### src/rtl/cpu_pkg.sv
// Shared CPU types and register-file size defaults.
// Imported by decode, writeback and the register file.
package cpu_pkg;

  localparam int DEF_DATA_WIDTH = 16;
  localparam int DEF_NUM_REGS   = 8;
  localparam int DEF_ADDR_WIDTH = $clog2(DEF_NUM_REGS);

  typedef logic [DEF_ADDR_WIDTH-1:0] reg_idx_t;

endpackage

### src/rtl/regfile_read_port.sv
// One combinational register-file read port.
// Ports: raddr, regs (flattened storage, entry 0 = 0), fwd_en/waddr/wdata
// for same-cycle write forwarding, rdata result.
module regfile_read_port #(
  parameter int DATA_WIDTH = 16,
  parameter int NUM_REGS   = 8,
  parameter int ADDR_WIDTH = 3,
  parameter bit BYPASS     = 1'b1
) (
  input  logic [ADDR_WIDTH-1:0]               raddr,
  input  logic [NUM_REGS-1:0][DATA_WIDTH-1:0] regs,
  input  logic                                fwd_en,
  input  logic [ADDR_WIDTH-1:0]               waddr,
  input  logic [DATA_WIDTH-1:0]               wdata,
  output logic [DATA_WIDTH-1:0]               rdata
);

  always_comb begin
    rdata = regs[raddr];
    if (raddr == '0) begin
      rdata = '0;
    end else if (BYPASS && fwd_en && (waddr == raddr)) begin
      rdata = wdata;
    end
  end

endmodule

### src/rtl/cpu_registers.sv
// General-purpose register file: r0 hardwired to zero, 2 read ports, 1 write.
// Ports: clk, rst_n, we/waddr/wdata, raddr_a/rdata_a, raddr_b/rdata_b,
// dbg_addr/dbg_data (stored value only, never forwarded).
module cpu_registers
  import cpu_pkg::*;
#(
  parameter int DATA_WIDTH = DEF_DATA_WIDTH,
  parameter int NUM_REGS   = DEF_NUM_REGS,
  parameter int ADDR_WIDTH = $clog2(NUM_REGS),
  parameter bit BYPASS     = 1'b1
) (
  input  logic                  clk,
  input  logic                  rst_n,
  input  logic                  we,
  input  logic [ADDR_WIDTH-1:0] waddr,
  input  logic [DATA_WIDTH-1:0] wdata,
  input  logic [ADDR_WIDTH-1:0] raddr_a,
  output logic [DATA_WIDTH-1:0] rdata_a,
  input  logic [ADDR_WIDTH-1:0] raddr_b,
  output logic [DATA_WIDTH-1:0] rdata_b,
  input  logic [ADDR_WIDTH-1:0] dbg_addr,
  output logic [DATA_WIDTH-1:0] dbg_data
);

  logic [DATA_WIDTH-1:0] mem [1:NUM_REGS-1];
  logic [NUM_REGS-1:0][DATA_WIDTH-1:0] regs;
  logic fwd_en;

  always_ff @(posedge clk or negedge rst_n) begin
    if (!rst_n) begin
      for (int i = 1; i < NUM_REGS; i++) begin
        mem[i] <= '0;
      end
    end else if (we && (waddr != '0)) begin
      mem[waddr] <= wdata;
    end
  end

  always_comb begin
    regs[0] = '0;
    for (int i = 1; i < NUM_REGS; i++) begin
      regs[i] = mem[i];
    end
  end

  // Forwarding is masked in reset so every port reads 0 while rst_n is low.
  assign fwd_en = we & rst_n;

  regfile_read_port #(
    .DATA_WIDTH (DATA_WIDTH),
    .NUM_REGS   (NUM_REGS),
    .ADDR_WIDTH (ADDR_WIDTH),
    .BYPASS     (BYPASS)
  ) u_port_a (
    .raddr  (raddr_a),
    .regs   (regs),
    .fwd_en (fwd_en),
    .waddr  (waddr),
    .wdata  (wdata),
    .rdata  (rdata_a)
  );

  regfile_read_port #(
    .DATA_WIDTH (DATA_WIDTH),
    .NUM_REGS   (NUM_REGS),
    .ADDR_WIDTH (ADDR_WIDTH),
    .BYPASS     (BYPASS)
  ) u_port_b (
    .raddr  (raddr_b),
    .regs   (regs),
    .fwd_en (fwd_en),
    .waddr  (waddr),
    .wdata  (wdata),
    .rdata  (rdata_b)
  );

  regfile_read_port #(
    .DATA_WIDTH (DATA_WIDTH),
    .NUM_REGS   (NUM_REGS),
    .ADDR_WIDTH (ADDR_WIDTH),
    .BYPASS     (1'b0)
  ) u_port_dbg (
    .raddr  (dbg_addr),
    .regs   (regs),
    .fwd_en (1'b0),
    .waddr  (waddr),
    .wdata  (wdata),
    .rdata  (dbg_data)
  );

endmodule

### config.mk
export PLATFORM = ihp-sg13g2
export DESIGN_NAME = cpu_registers
export DESIGN_NICKNAME = d
export VERILOG_FILES = /design/src/rtl/cpu_pkg.sv /design/src/rtl/regfile_read_port.sv /design/src/rtl/cpu_registers.sv
export SDC_FILE = /design/constraint.sdc
export NUM_CORES = 1
export LEC_CHECK = 0
export ABC_CLOCK_PERIOD_IN_PS = 900
export BUFFER_PORTS_ARGS = -buffer_cell sg13g2_buf_4
export CAP_MARGIN = 20
export CORE_MARGIN = 18
export CORE_UTILIZATION = 55
export CTS_CLUSTER_DIAMETER = 40
export DETAILED_ROUTE_END_ITERATION = 6
export GPL_TIMING_DRIVEN = 1
export PLACE_DENSITY_LB_ADDON = 0.05
export SLEW_MARGIN = 20
export SYNTH_ARGS = -nofsm -noshare
export SYNTH_HDL_FRONTEND = slang
export SYNTH_SLANG_ARGS = --single-unit
### constraint.sdc
create_clock -name clk -period 0.9 [get_ports clk]
set_clock_uncertainty 0.2 [all_clocks]
set_input_delay 0.045 -clock clk [delete_from_list [all_inputs] [get_ports clk]]
set_output_delay 0.045 -clock clk [all_outputs]
set_load 0.01 [all_outputs]
### After elaboration in Yosys (flattened, before gate mapping)

Index checks and enable logic that the tools add are counted.

* flip-flop bits (word level): 112

* magnitude comparators: 5
* eq/ne operators: 2
* mux-type cells: 14
* bitwise operators: 2
* reductions and logical operators: 8

Operators by type and width (number)
* 16-bit binary-select mux with 3-bit select: 3
* 16-bit two-way mux: 9
* 112-bit bitwise mux: 1
* 16-bit demux with 3-bit select: 1
* 3-bit by 4-bit < comparator with 1-bit output (second input constant): 3
* 3-bit logical NOT: 3
* 3-bit == test: 2
* 4-bit >= comparator (second input constant): 1
* 1-bit logical AND: 4
* 4-bit by 1-bit < comparator with 1-bit output (second input constant): 1
* 3-bit inverter with 4-bit output: 1
* 3-bit nonzero test: 1
* 1-bit AND: 1

### Logic depth before layout (Yosys ltp)

Gate-level depths: netlist of run 1.

* word-level depth: 6
* gate-level depth with buffers: 7
* mapped depth without buffers: 4

### Modules after synthesis

Synthesis of run 1 repeated with hierarchy kept, for this count alone.

* cell total of the unflattened synthesis: 537
* area total of the unflattened synthesis: 14411.8 um^2

Modules (own cells, without submodules)
* cpu_registers: instances 1, cells each 248, area an instance 7861.8 um^2, seq. area each 5486.7 um^2
* regfile_read_port at u_port_a ...: instances 2, cells each 99, area an instance 2297.0 um^2, seq. area each 0.0 um^2
* regfile_read_port at u_port_dbg: instances 1, cells each 91, area an instance 1955.9 um^2, seq. area each 0.0 um^2

### Worst setup path after synthesis of run 1

OpenSTA, ideal clock, no wires.

* path kind: input -> register
* start point: input port waddr[2]
* end point: register mem[102] in the netlist's numbering
* setup time: 0.122 ns
* arrival: 0.627 ns
* data required time: 0.578 ns
* path slack: -0.049 ns
* stages: 6
* cell sequence: buf_8 nand2b_1 nor2_1 buf_4 buf_8 mux2_1

* cells in the longest elaborated chain, start to end: 6
* elaborated cells on any way between the ends: 9
* those cells by class: order compare: 2; mux: 3; bitwise: 1; reduce/logical: 3

RTL lines
* start: declaration: RTL line cpu_registers.sv:15 `input logic [ADDR_WIDTH-1:0] waddr,`
* 3-bit inverter with 4-bit output (not written as such): RTL line cpu_registers.sv:35 `mem[waddr] <= wdata;`
* 4-bit >= comparator (not written as such) / 4-bit by 1-bit < comparator with 1-bit output (equally long branches): RTL line cpu_registers.sv:35
* 1-bit logical AND (not written as such): RTL line cpu_registers.sv:35
* 16-bit two-way mux (not written as such): RTL line cpu_registers.sv:35
* 16-bit demux with 3-bit select: RTL line cpu_registers.sv:35
* 112-bit bitwise mux: RTL line cpu_registers.sv:35
* end signal: indexed assignment: RTL line cpu_registers.sv:35
* end: declaration: RTL line cpu_registers.sv:25 `logic [DATA_WIDTH-1:0] mem [1:NUM_REGS-1];`

Parallel ways exist; a longest one is shown, timed or not.
A chain may end at the register's enable or synchronous reset.

### Worst setup path after layout of run 1

* start point: register mem[63] in the netlist's numbering
* end point: output port rdata_a[15]

* cells in the longest elaborated chain, start to end: 4

RTL lines
* 16-bit binary-select mux with 3-bit select: RTL line regfile_read_port.sv:19 `rdata = regs[raddr];`
* 16-bit two-way mux (not written as such): RTL line regfile_read_port.sv:19
* 16-bit two-way mux: RTL line regfile_read_port.sv:22 `end else if (BYPASS && fwd_en && (waddr == raddr)) begin`
* 16-bit two-way mux: RTL line regfile_read_port.sv:20 `if (raddr == '0) begin`
* end: declaration: RTL line cpu_registers.sv:18 `output logic [DATA_WIDTH-1:0] rdata_a,`

No other way between the ends. The select of a mux whose other input is x is not followed.

==> results.json, run 1 <==
{
  "leakage_nw": 596.9,
  "reg2reg_depth": 4,
  "dp.cells": 996,
  "rsz0062_at_grt": "yes",
  "ys_types": 29,
  "synth_area_um2": 14140,
  "finalNetCount": 1097,
  "regToRegEndpoint": "mem[34]",
  "via_per_inst": 6.672,
  "p_per_area_nw_per_um2": 945.8,
  "report.final.slew_viol_count": 0,
  "num_vias": 7099,
  "ys.flop_type": "dfrbpq_1",
  "hold_slack_ps": 9.096,
  "syn2layout_area_growth_pct": 34.13,
  "final_layout_size_suffix_gt1_share_pct": 33.18,
  "worstReg2RegStart": "mem[34]",
  "gp_congestion": 0.5507,
  "route.detailed.wl_per_inst_um": 34.41,
  "core_area_um2": 25380,
  "grt_start_max_net_pins": 17,
  "placed_area_um2": 17330,
  "synth_largest_area_cell": "dfrbpq_1",
  "relSlewSlack_pct": 89.74,
  "avgSynthCellArea_um2": 20.11,
  "drv_cap": 0,
  "synth_seq_area_share_pct": 38.81,
  "arrival_ps": 1070,
  "critPathMaxFanout": 4,
  "htree_levels": 4,
  "rows": 42,
  "largest_register": "mem",
  "required_ps": 650,
  "grt_pass1_wl_um": 54840,
  "crit_path_start_kind": "flip-flop",
  "die_w_um": 196.3,
  "ioPinCount": 79,
  "yosys-top-cells-count": "mux2_1, dfrbpq_1, a22oi_1",
  "ir_drop_mv": 16.75,
  "final_antenna_net_count": 0,
  "synthMostInstantiatedCell": "mux2_1",
  "syn_nets": 734,
  "antenna_cells": 0,
  "cts_sinks": 112,
  "cts_buffers": 17,
  "cts_tree": "built",
  "grt_pass1_vias": 7275,
  "synth_top_area_share_pct": 38.81,
  "critPathLaunch": "mem[63]",
  "crit_type": "flip-flop to primary output",
  "r2r_setup_slack_ps": 60,
  "setup_viol": 48,
  "synthTopCellsByArea": "dfrbpq_1, mux2_1, mux4_1",
  "grt-ovfl-total": 0,
  "insertion_delay_ps": 300,
  "clk_pin_slew_ps": 30,
  "crit_end": "rdata_a[15]",
  "dp_hpwl_um": 27720,
  "min_path_type": "input port to async pin",
  "min_period_over_period_pct": 146.6,
  "die_area_um2": 38550,
  "outcome": "complete, but fails checks",
  "largest_reg_flops": 112,
  "cts-root-buf": "buf_8",
  "layout.cells.non_filler": 1064,
  "initial_core_util_pct": 55.72,
  "finalPower_mw": 17.94,
  "violations": "max-fanout violations, negative setup slack",
  "first_pass_iters": 5,
  "ys_seq_elements": 112,
  "reg_top3": "mem x112",
  "drt_iter0_markers": 652,
  "tightest_slew_ps": 257.2,
  "portBuffers": 78,
  "grt_use_total_pct": 12.67,
  "tap_cells": 0,
  "clk_path_buf_depth": 2,
  "max_freq_ghz": 0.7579,
  "finalInstanceArea_um2": 18970,
  "end_kind": "primary output",
  "drt_wl_total_um": 36610,
  "drv_fanout": 1,
  "grt_antenna_before_repair": 0,
  "yosys_warnings": 1,
  "synth_cells": 703,
  "drcViolationCount": 0,
  "hold_viol": 0,
  "fin_crit_ps": 1319,
  "fp.dieH_um": 196.3,
  "layout_setup_ws_ps": -419.4
}
[area by class of cell]
| class | instances | area (um^2) |
|---|---|---|
| clock buffers | 17 | 749.3 |
| fillers | 1044 | 6410 |
| inverters | 4 | 25.40 |
| multi-input cells | 498 | 7383 |
| flip-flops and latches | 112 | 5617 |
| repair buffers | 433 | 5191 |
[cell families after synthesis]
kind of cell	synth area share, %
multiplexers	33.21
AND/OR/NAND/NOR	8.727
AO/OA/AOI/OAI	8.532
flip-flops	38.81
buffers and inverters	10.10
XOR/XNOR	0.6160
[metrics by stage]
step	TNS (ps)	util (%)	worst slack, ps
4_1_cts	-17100	73.87	-435.3
2_1_floorplan	-1258	-	-31.40
6_report	-16440	74.74	-419.4
5_1_grt	-19870	74.74	-484.9
3_3_place_gp	-44480	68.30	-373.1
3_5_place_dp	-47400	68.30	-400.7
[how the worst min path moves through the flow]
stage / startpoint / to / slack, ps / cells past startpoint
floorplan: rst_n / mem[0] / -60 / 0
global placement: wdata[5] / mem[53] / 60 / 2
detailed placement: wdata[5] / mem[53] / 60 / 2
CTS: rst_n / mem[90] / 5 / 4
global route: rst_n / mem[90] / 6 / 4
finish: rst_n / mem[90] / 9 / 4
[where the power goes]
group / switching, mW / total, mW / internal [mW]
Combinational: 1.85 / 4.96 / 3.11
Sequential: 0.634 / 8.87 / 8.24
Clock: 1.44 / 4.11 / 2.66
Total: 3.93 / 17.9 / 14.0
[worst max-delay path, stage by stage (launching register included)]
cell      delay (ps)
dfrbpq_2         190
mux2_1           120
a221oi_1         140
a221oi_1          70
mux2_1           160
buf_4             90
[cells in the final DEF (no fill, tap or decap), types with 29 or more instances in the layout]
master / instances
a22oi_1: 57
buf_1: 195
buf_2: 65
buf_4: 97
buf_8: 55
dfrbpq_1: 40
dfrbpq_2: 72
mux2_1: 221
nand2_1: 29
o21ai_1: 47
[timing repair]
item | in CTS | in global routing
setup buffers | 22 | 12
hold endpoints to repair | 116 | 0
pin swaps | 59 | 23
gates resized for setup | 86 | 33
hold buffers | 17 | 0
setup endpoints to repair | 48 | 59
[routing by layer]
metal | up-vias | GRT usage [%] | wire [um]
Metal5 | - | 0 | 15
Metal4 | 2 | 0.4274 | 2110
Metal3 | 289 | 19.80 | 16120
Metal1 | 3422 | - | -
Metal2 | 3386 | 31.90 | 18360
(Power assumes the default switching activity.)
==> run 2: changes to the inputs <==
--- a/config.mk
+++ b/config.mk
@@ -11,9 +11,11 @@
 export CORE_MARGIN = 18
 export CORE_UTILIZATION = 55
 export CTS_CLUSTER_DIAMETER = 40
+export CTS_CLUSTER_SIZE = 7
 export DETAILED_ROUTE_END_ITERATION = 6
 export GPL_TIMING_DRIVEN = 1
 export PLACE_DENSITY_LB_ADDON = 0.05
+export SKIP_LAST_GASP = 1
 export SLEW_MARGIN = 20
 export SYNTH_ARGS = -nofsm -noshare
 export SYNTH_HDL_FRONTEND = slang
==> results.json, run 2 (synthesized netlist as in run 1, its figures left out) <==
{
  "finalNetCount": 1097,
  "cts-root-buf": "buf_8",
  "grt_start_max_net_pins": 17,
  "min_period_over_period_pct": 146.3,
  "tap_cells": 0,
  "leakage_nw": 597.4,
  "reg_top3": "mem x112",
  "seqCellArea_um2": 5612,
  "rows": 42,
  "grt_pass1_vias": 7276,
  "wl_metal2_um": 18380,
  "ir_drop_mv": 16.75,
  "gp_congestion": 0.5507,
  "fp.dieH_um": 196.3,
  "grt_pass1_wl_um": 54820,
  "violations": "max-fanout violations, negative setup slack",
  "cts_buffers": 17,
  "critPathMaxFanout": 4,
  "path_cells": "mux2_1 -> a221oi_1 -> a221oi_1 -> mux2_1 -> buf_4",
  "rsz0062_at_grt": "yes",
  "clk_path_buf_depth": 2,
  "syn2layout_area_growth_pct": 34.06,
  "die_w_um": 196.3,
  "dp_hpwl_um": 27720,
  "drt_iter0_markers": 649,
  "placed_area_um2": 17330,
  "die_area_um2": 38550,
  "grt-ovfl-total": 0,
  "finalInstanceArea_um2": 18960,
  "core_area_um2": 25380,
  "cts_sinks": 112,
  "hold_viol": 0,
  "cts_tree": "built",
  "initial_core_util_pct": 55.72,
  "first_pass_iters": 5,
  "drv_fanout": 1,
  "dp_slack_ps": -400.7,
  "metal3WireLength_um": 16050,
  "portBuffers": 78,
  "slowest_delay_ps": 190,
  "layout_setup_ws_ps": -417.1,
  "crit_type": "flip-flop to primary output",
  "tightest_slew_ps": 255.6,
  "insertion_delay_ps": 300,
  "grt_use_total_pct": 12.67,
  "crit_path_start_kind": "flip-flop",
  "clk_pin_slew_ps": 30,
  "relSlewSlack_pct": 89.81,
  "fin_crit_ps": 1317,
  "required_ps": 650,
  "final_layout_size_suffix_gt1_share_pct": 32.71,
  "multi_input_area_um2": 7379,
  "ioPinCount": 79,
  "metal4_length_um": 2106,
  "via_per_inst": 6.669,
  "p_per_area_nw_per_um2": 945.6,
  "drt_wl_total_um": 36550,
  "drcViolationCount": 0,
  "largest_reg_flops": 112,
  "end_kind": "primary output",
  "htree_levels": 4,
  "outcome": "complete, but fails checks",
  "arrival_ps": 1070,
  "max_freq_ghz": 0.7592,
  "final_antenna_net_count": 0,
  "mostFrequentLayoutCells": "mux2_1, buf_1, buf_4",
  "largest_register": "mem",
  "num_vias": 7096,
  "final_common_cell": "mux2_1",
  "grt_antenna_before_repair": 0,
  "report.final.slew_viol_count": 0,
  "setup_viol": 48,
  "drv_cap": 0,
  "fillers": 1044,
  "min_path_type": "input port to async pin",
  "hold_slack_ps": 9.582,
  "route.detailed.wl_per_inst_um": 34.35,
  "antenna_cells": 0,
  "slowest_stage": "dfrbpq_2"
}
[run 2: critical path: cells and delay by family (launching register included)]
family	cells	cell delay [ps]
AOI/OAI and AO/OA	2	210
DFF	1	190
buffers and inverters	1	90
muxes	2	280
[run 2: what timing repair did]
item                       4_1_cts  5_1_grt
gates resized for setup         84       30
pin swaps                       58       23
setup endpoints to repair       48       59
hold buffers                    17        0
setup buffers                   22       12
hold endpoints to repair       116        0
[run 2: final timing paths]
kind	to	slack, ps	from	cells past startpoint
worst min-delay path	mem[90]	10	rst_n	4
max in group asynchronous	mem[8]	80	rst_n	4
worst max-delay path	rdata_a[15]	-420	mem[63]	5
worst min register to register	mem[85]	130	mem[85]	1
worst max register to register	mem[34]	60	mem[34]	4
min in group clk	mem[38]	10	waddr[0]	5
[run 2: where the power goes]
| part | internal (mW) | switching [mW] |
|---|---|---|
| Sequential | 8.23 | 0.632 |
| Clock | 2.66 | 1.45 |
| Combinational | 3.11 | 1.84 |
[run 2: final cells by class]
type                    instances  area share, %
multi-input cells             498          38.93
flip-flops and latches        112          29.61
repair buffers                433          27.39
clock buffers                  17          3.953
inverters                       4         0.1244
[run 2: metal layers]
layer	vias up	global-route usage, %	share of wire (%)
Metal1	3423	-	-
Metal2	3364	31.89	50
Metal3	307	19.80	44
Metal4	2	0.4274	5.8
Metal5	-	0	0.041
[run 2: per-stage QoR]
step / total power, mW / TNS [ps] / utilization, % / cells
global route: 18.55 / -19880 / 74.70 / 1064
finish: 17.92 / -16410 / 74.70 / 1064
floorplan: 11.19 / -1258 / - / 703
global placement: 13.10 / -44480 / 68.30 / 996
CTS: 17.73 / -17110 / 73.85 / 1052
detailed placement: 13.24 / -47400 / 68.30 / 996
==> run 3: changes to the inputs <==
--- a/config.mk
+++ b/config.mk
@@ -13,7 +13,7 @@
 export CTS_CLUSTER_DIAMETER = 40
 export CTS_CLUSTER_SIZE = 7
 export DETAILED_ROUTE_END_ITERATION = 6
-export GPL_TIMING_DRIVEN = 1
+export GPL_TIMING_DRIVEN = 0
 export PLACE_DENSITY_LB_ADDON = 0.05
 export SKIP_LAST_GASP = 1
 export SLEW_MARGIN = 20
==> results.json, run 3 (synthesized netlist as in run 1, its figures left out) <==
{
  "outcome": "complete, but fails checks",
  "violations": "negative hold slack, max-fanout violations, negative setup slack",
  "final_layout_size_suffix_gt1_share_pct": 37.34,
  "finalInstanceArea_um2": 18800,
  "layout_setup_ws_ps": -437.2,
  "hold_viol": 24,
  "final_common_cell": "mux2_1",
  "end_kind": "primary output",
  "rows": 42,
  "grt_start_max_net_pins": 17,
  "grt-ovfl-total": 0,
  "report.final.slew_viol_count": 0,
  "mostFrequentLayoutCells": "mux2_1, buf_1, dfrbpq_2",
  "fillers": 1012,
  "final_util_pct": 74.10,
  "finalNetCount": 989,
  "min_to": "mem[96]",
  "drt_iter0_markers": 644,
  "ioPinCount": 79,
  "worstHoldPathCells": 5,
  "fp.dieH_um": 196.3,
  "grt_antenna_before_repair": 0,
  "core_area_um2": 25380,
  "placed_area_um2": 15770,
  "via_per_inst": 7.423,
  "regToRegEndpoint": "mem[25]",
  "cts_buffers": 17,
  "hp-start": "we",
  "htree_levels": 4,
  "num_vias": 7096,
  "hold_slack_ps": -52.53,
  "reg2reg_depth": 4,
  "syn2layout_area_growth_pct": 32.99,
  "min_path_type": "input port to flip-flop",
  "slowest_stage": "dfrbpq_2",
  "first_pass_iters": 6,
  "multi_input_area_um2": 7403,
  "rsz0062_at_grt": "yes",
  "relSlewSlack_pct": 87.28,
  "drt_wl_total_um": 42470,
  "antenna_cells": 0,
  "drcViolationCount": 0,
  "cts_tree": "built",
  "largest_reg_flops": 112,
  "cts-root-buf": "buf_8",
  "critPathBufInv": 2,
  "critPathMaxFanout": 3,
  "p_per_area_nw_per_um2": 945.1,
  "max_freq_ghz": 0.7478,
  "dp_hpwl_um": 30020,
  "r2r_setup_slack_ps": 60,
  "grt_use_total_pct": 14.54,
  "path_delay_family": "buffers and inverters",
  "tightest_slew_ps": 318.9,
  "clk_pin_slew_ps": 30,
  "final_antenna_net_count": 0,
  "slowest_delay_ps": 200,
  "drv_cap": 0,
  "worstReg2RegStart": "mem[25]",
  "crit_path_start_kind": "flip-flop",
  "reg_top3": "mem x112",
  "path_cells": "buf_1 -> mux4_1 -> nand2_1 -> o21ai_1 -> buf_4",
  "dp_slack_ps": -915.7,
  "required_ps": 650,
  "grt_pass1_wl_um": 60450,
  "die_w_um": 196.3,
  "insertion_delay_ps": 300,
  "die_area_um2": 38550,
  "hold_buffers": 17,
  "largest_register": "mem",
  "grt_pass1_vias": 7125,
  "min_period_over_period_pct": 148.6,
  "setup_viol": 48,
  "portBuffers": 52,
  "layout.cells.non_filler": 956,
  "fin_crit_ps": 1337,
  "crit_type": "flip-flop to primary output",
  "route.detailed.wl_per_inst_um": 44.43,
  "ir_drop_mv": 9.246,
  "initial_core_util_pct": 55.72,
  "dp.cells": 836,
  "seqCellArea_um2": 5674,
  "leakage_nw": 624.2,
  "cts_sinks": 112,
  "clk_path_buf_depth": 2,
  "drv_fanout": 1,
  "arrival_ps": 1090,
  "tap_cells": 0,
  "gp_congestion": 0.5313
}
## run 3: timing repair
item                                    in CTS  in global routing
endpoints found under the hold margin      114                 25
setup buffers                               50                 39
endpoints found under the setup margin     136                 85
gates resized for setup                    234                 50
pin swaps                                   34                 28
## run 3: layer usage
layer	global-route usage (%)	up-vias	routed length, um
Metal5	0	-	81
Metal4	1.906	12	4013
Metal3	23.31	443	19110
Metal2	34.43	3444	19270
Metal1	-	3197	-
## run 3: report_power, final
part	switching [mW]	internal [mW]
clock	1.48	2.67
sequential	0.700	8.31
combinational	1.76	2.86
## run 3: worst max path at each step
stage	from	end	slack (ps)	depth (start not counted)
floorplan	waddr[2]	mem[102]	-30	6
global placement	rst_n	rdata_b[11]	-890	8
detailed placement	raddr_b[0]	rdata_b[2]	-920	10
CTS	mem[63]	rdata_a[15]	-430	5
global route	mem[49]	rdata_a[1]	-490	5
finish	mem[47]	dbg_data[15]	-440	5
## run 3: cell type report
| type | instances | area share (%) |
|---|---|---|
| inverters | 4 | 0.1351 |
| repair buffers | 237 | 16.78 |
| flip-flops and latches | 112 | 30.17 |
| clock buffers | 17 | 3.985 |
| plain buffers | 88 | 9.562 |
| multi-input cells | 498 | 39.37 |
## run 3: worst min-delay path, stage by stage
cell	delay (ps)
buf_4	70
nand2b_2	40
nor2_2	40
buf_8	90
mux2_1	120
## run 3: stage by stage
stage / setup TNS [ps] / hold slack (ps) / power, mW
detailed placement: -89770 / 45.13 / 12.62
global placement: -79000 / 131.4 / 12.41
CTS: -17430 / -59.73 / 17.38
finish: -16660 / -52.53 / 17.77
global route: -19590 / -62.46 / 18.29
floorplan: -1258 / -57.99 / 11.19
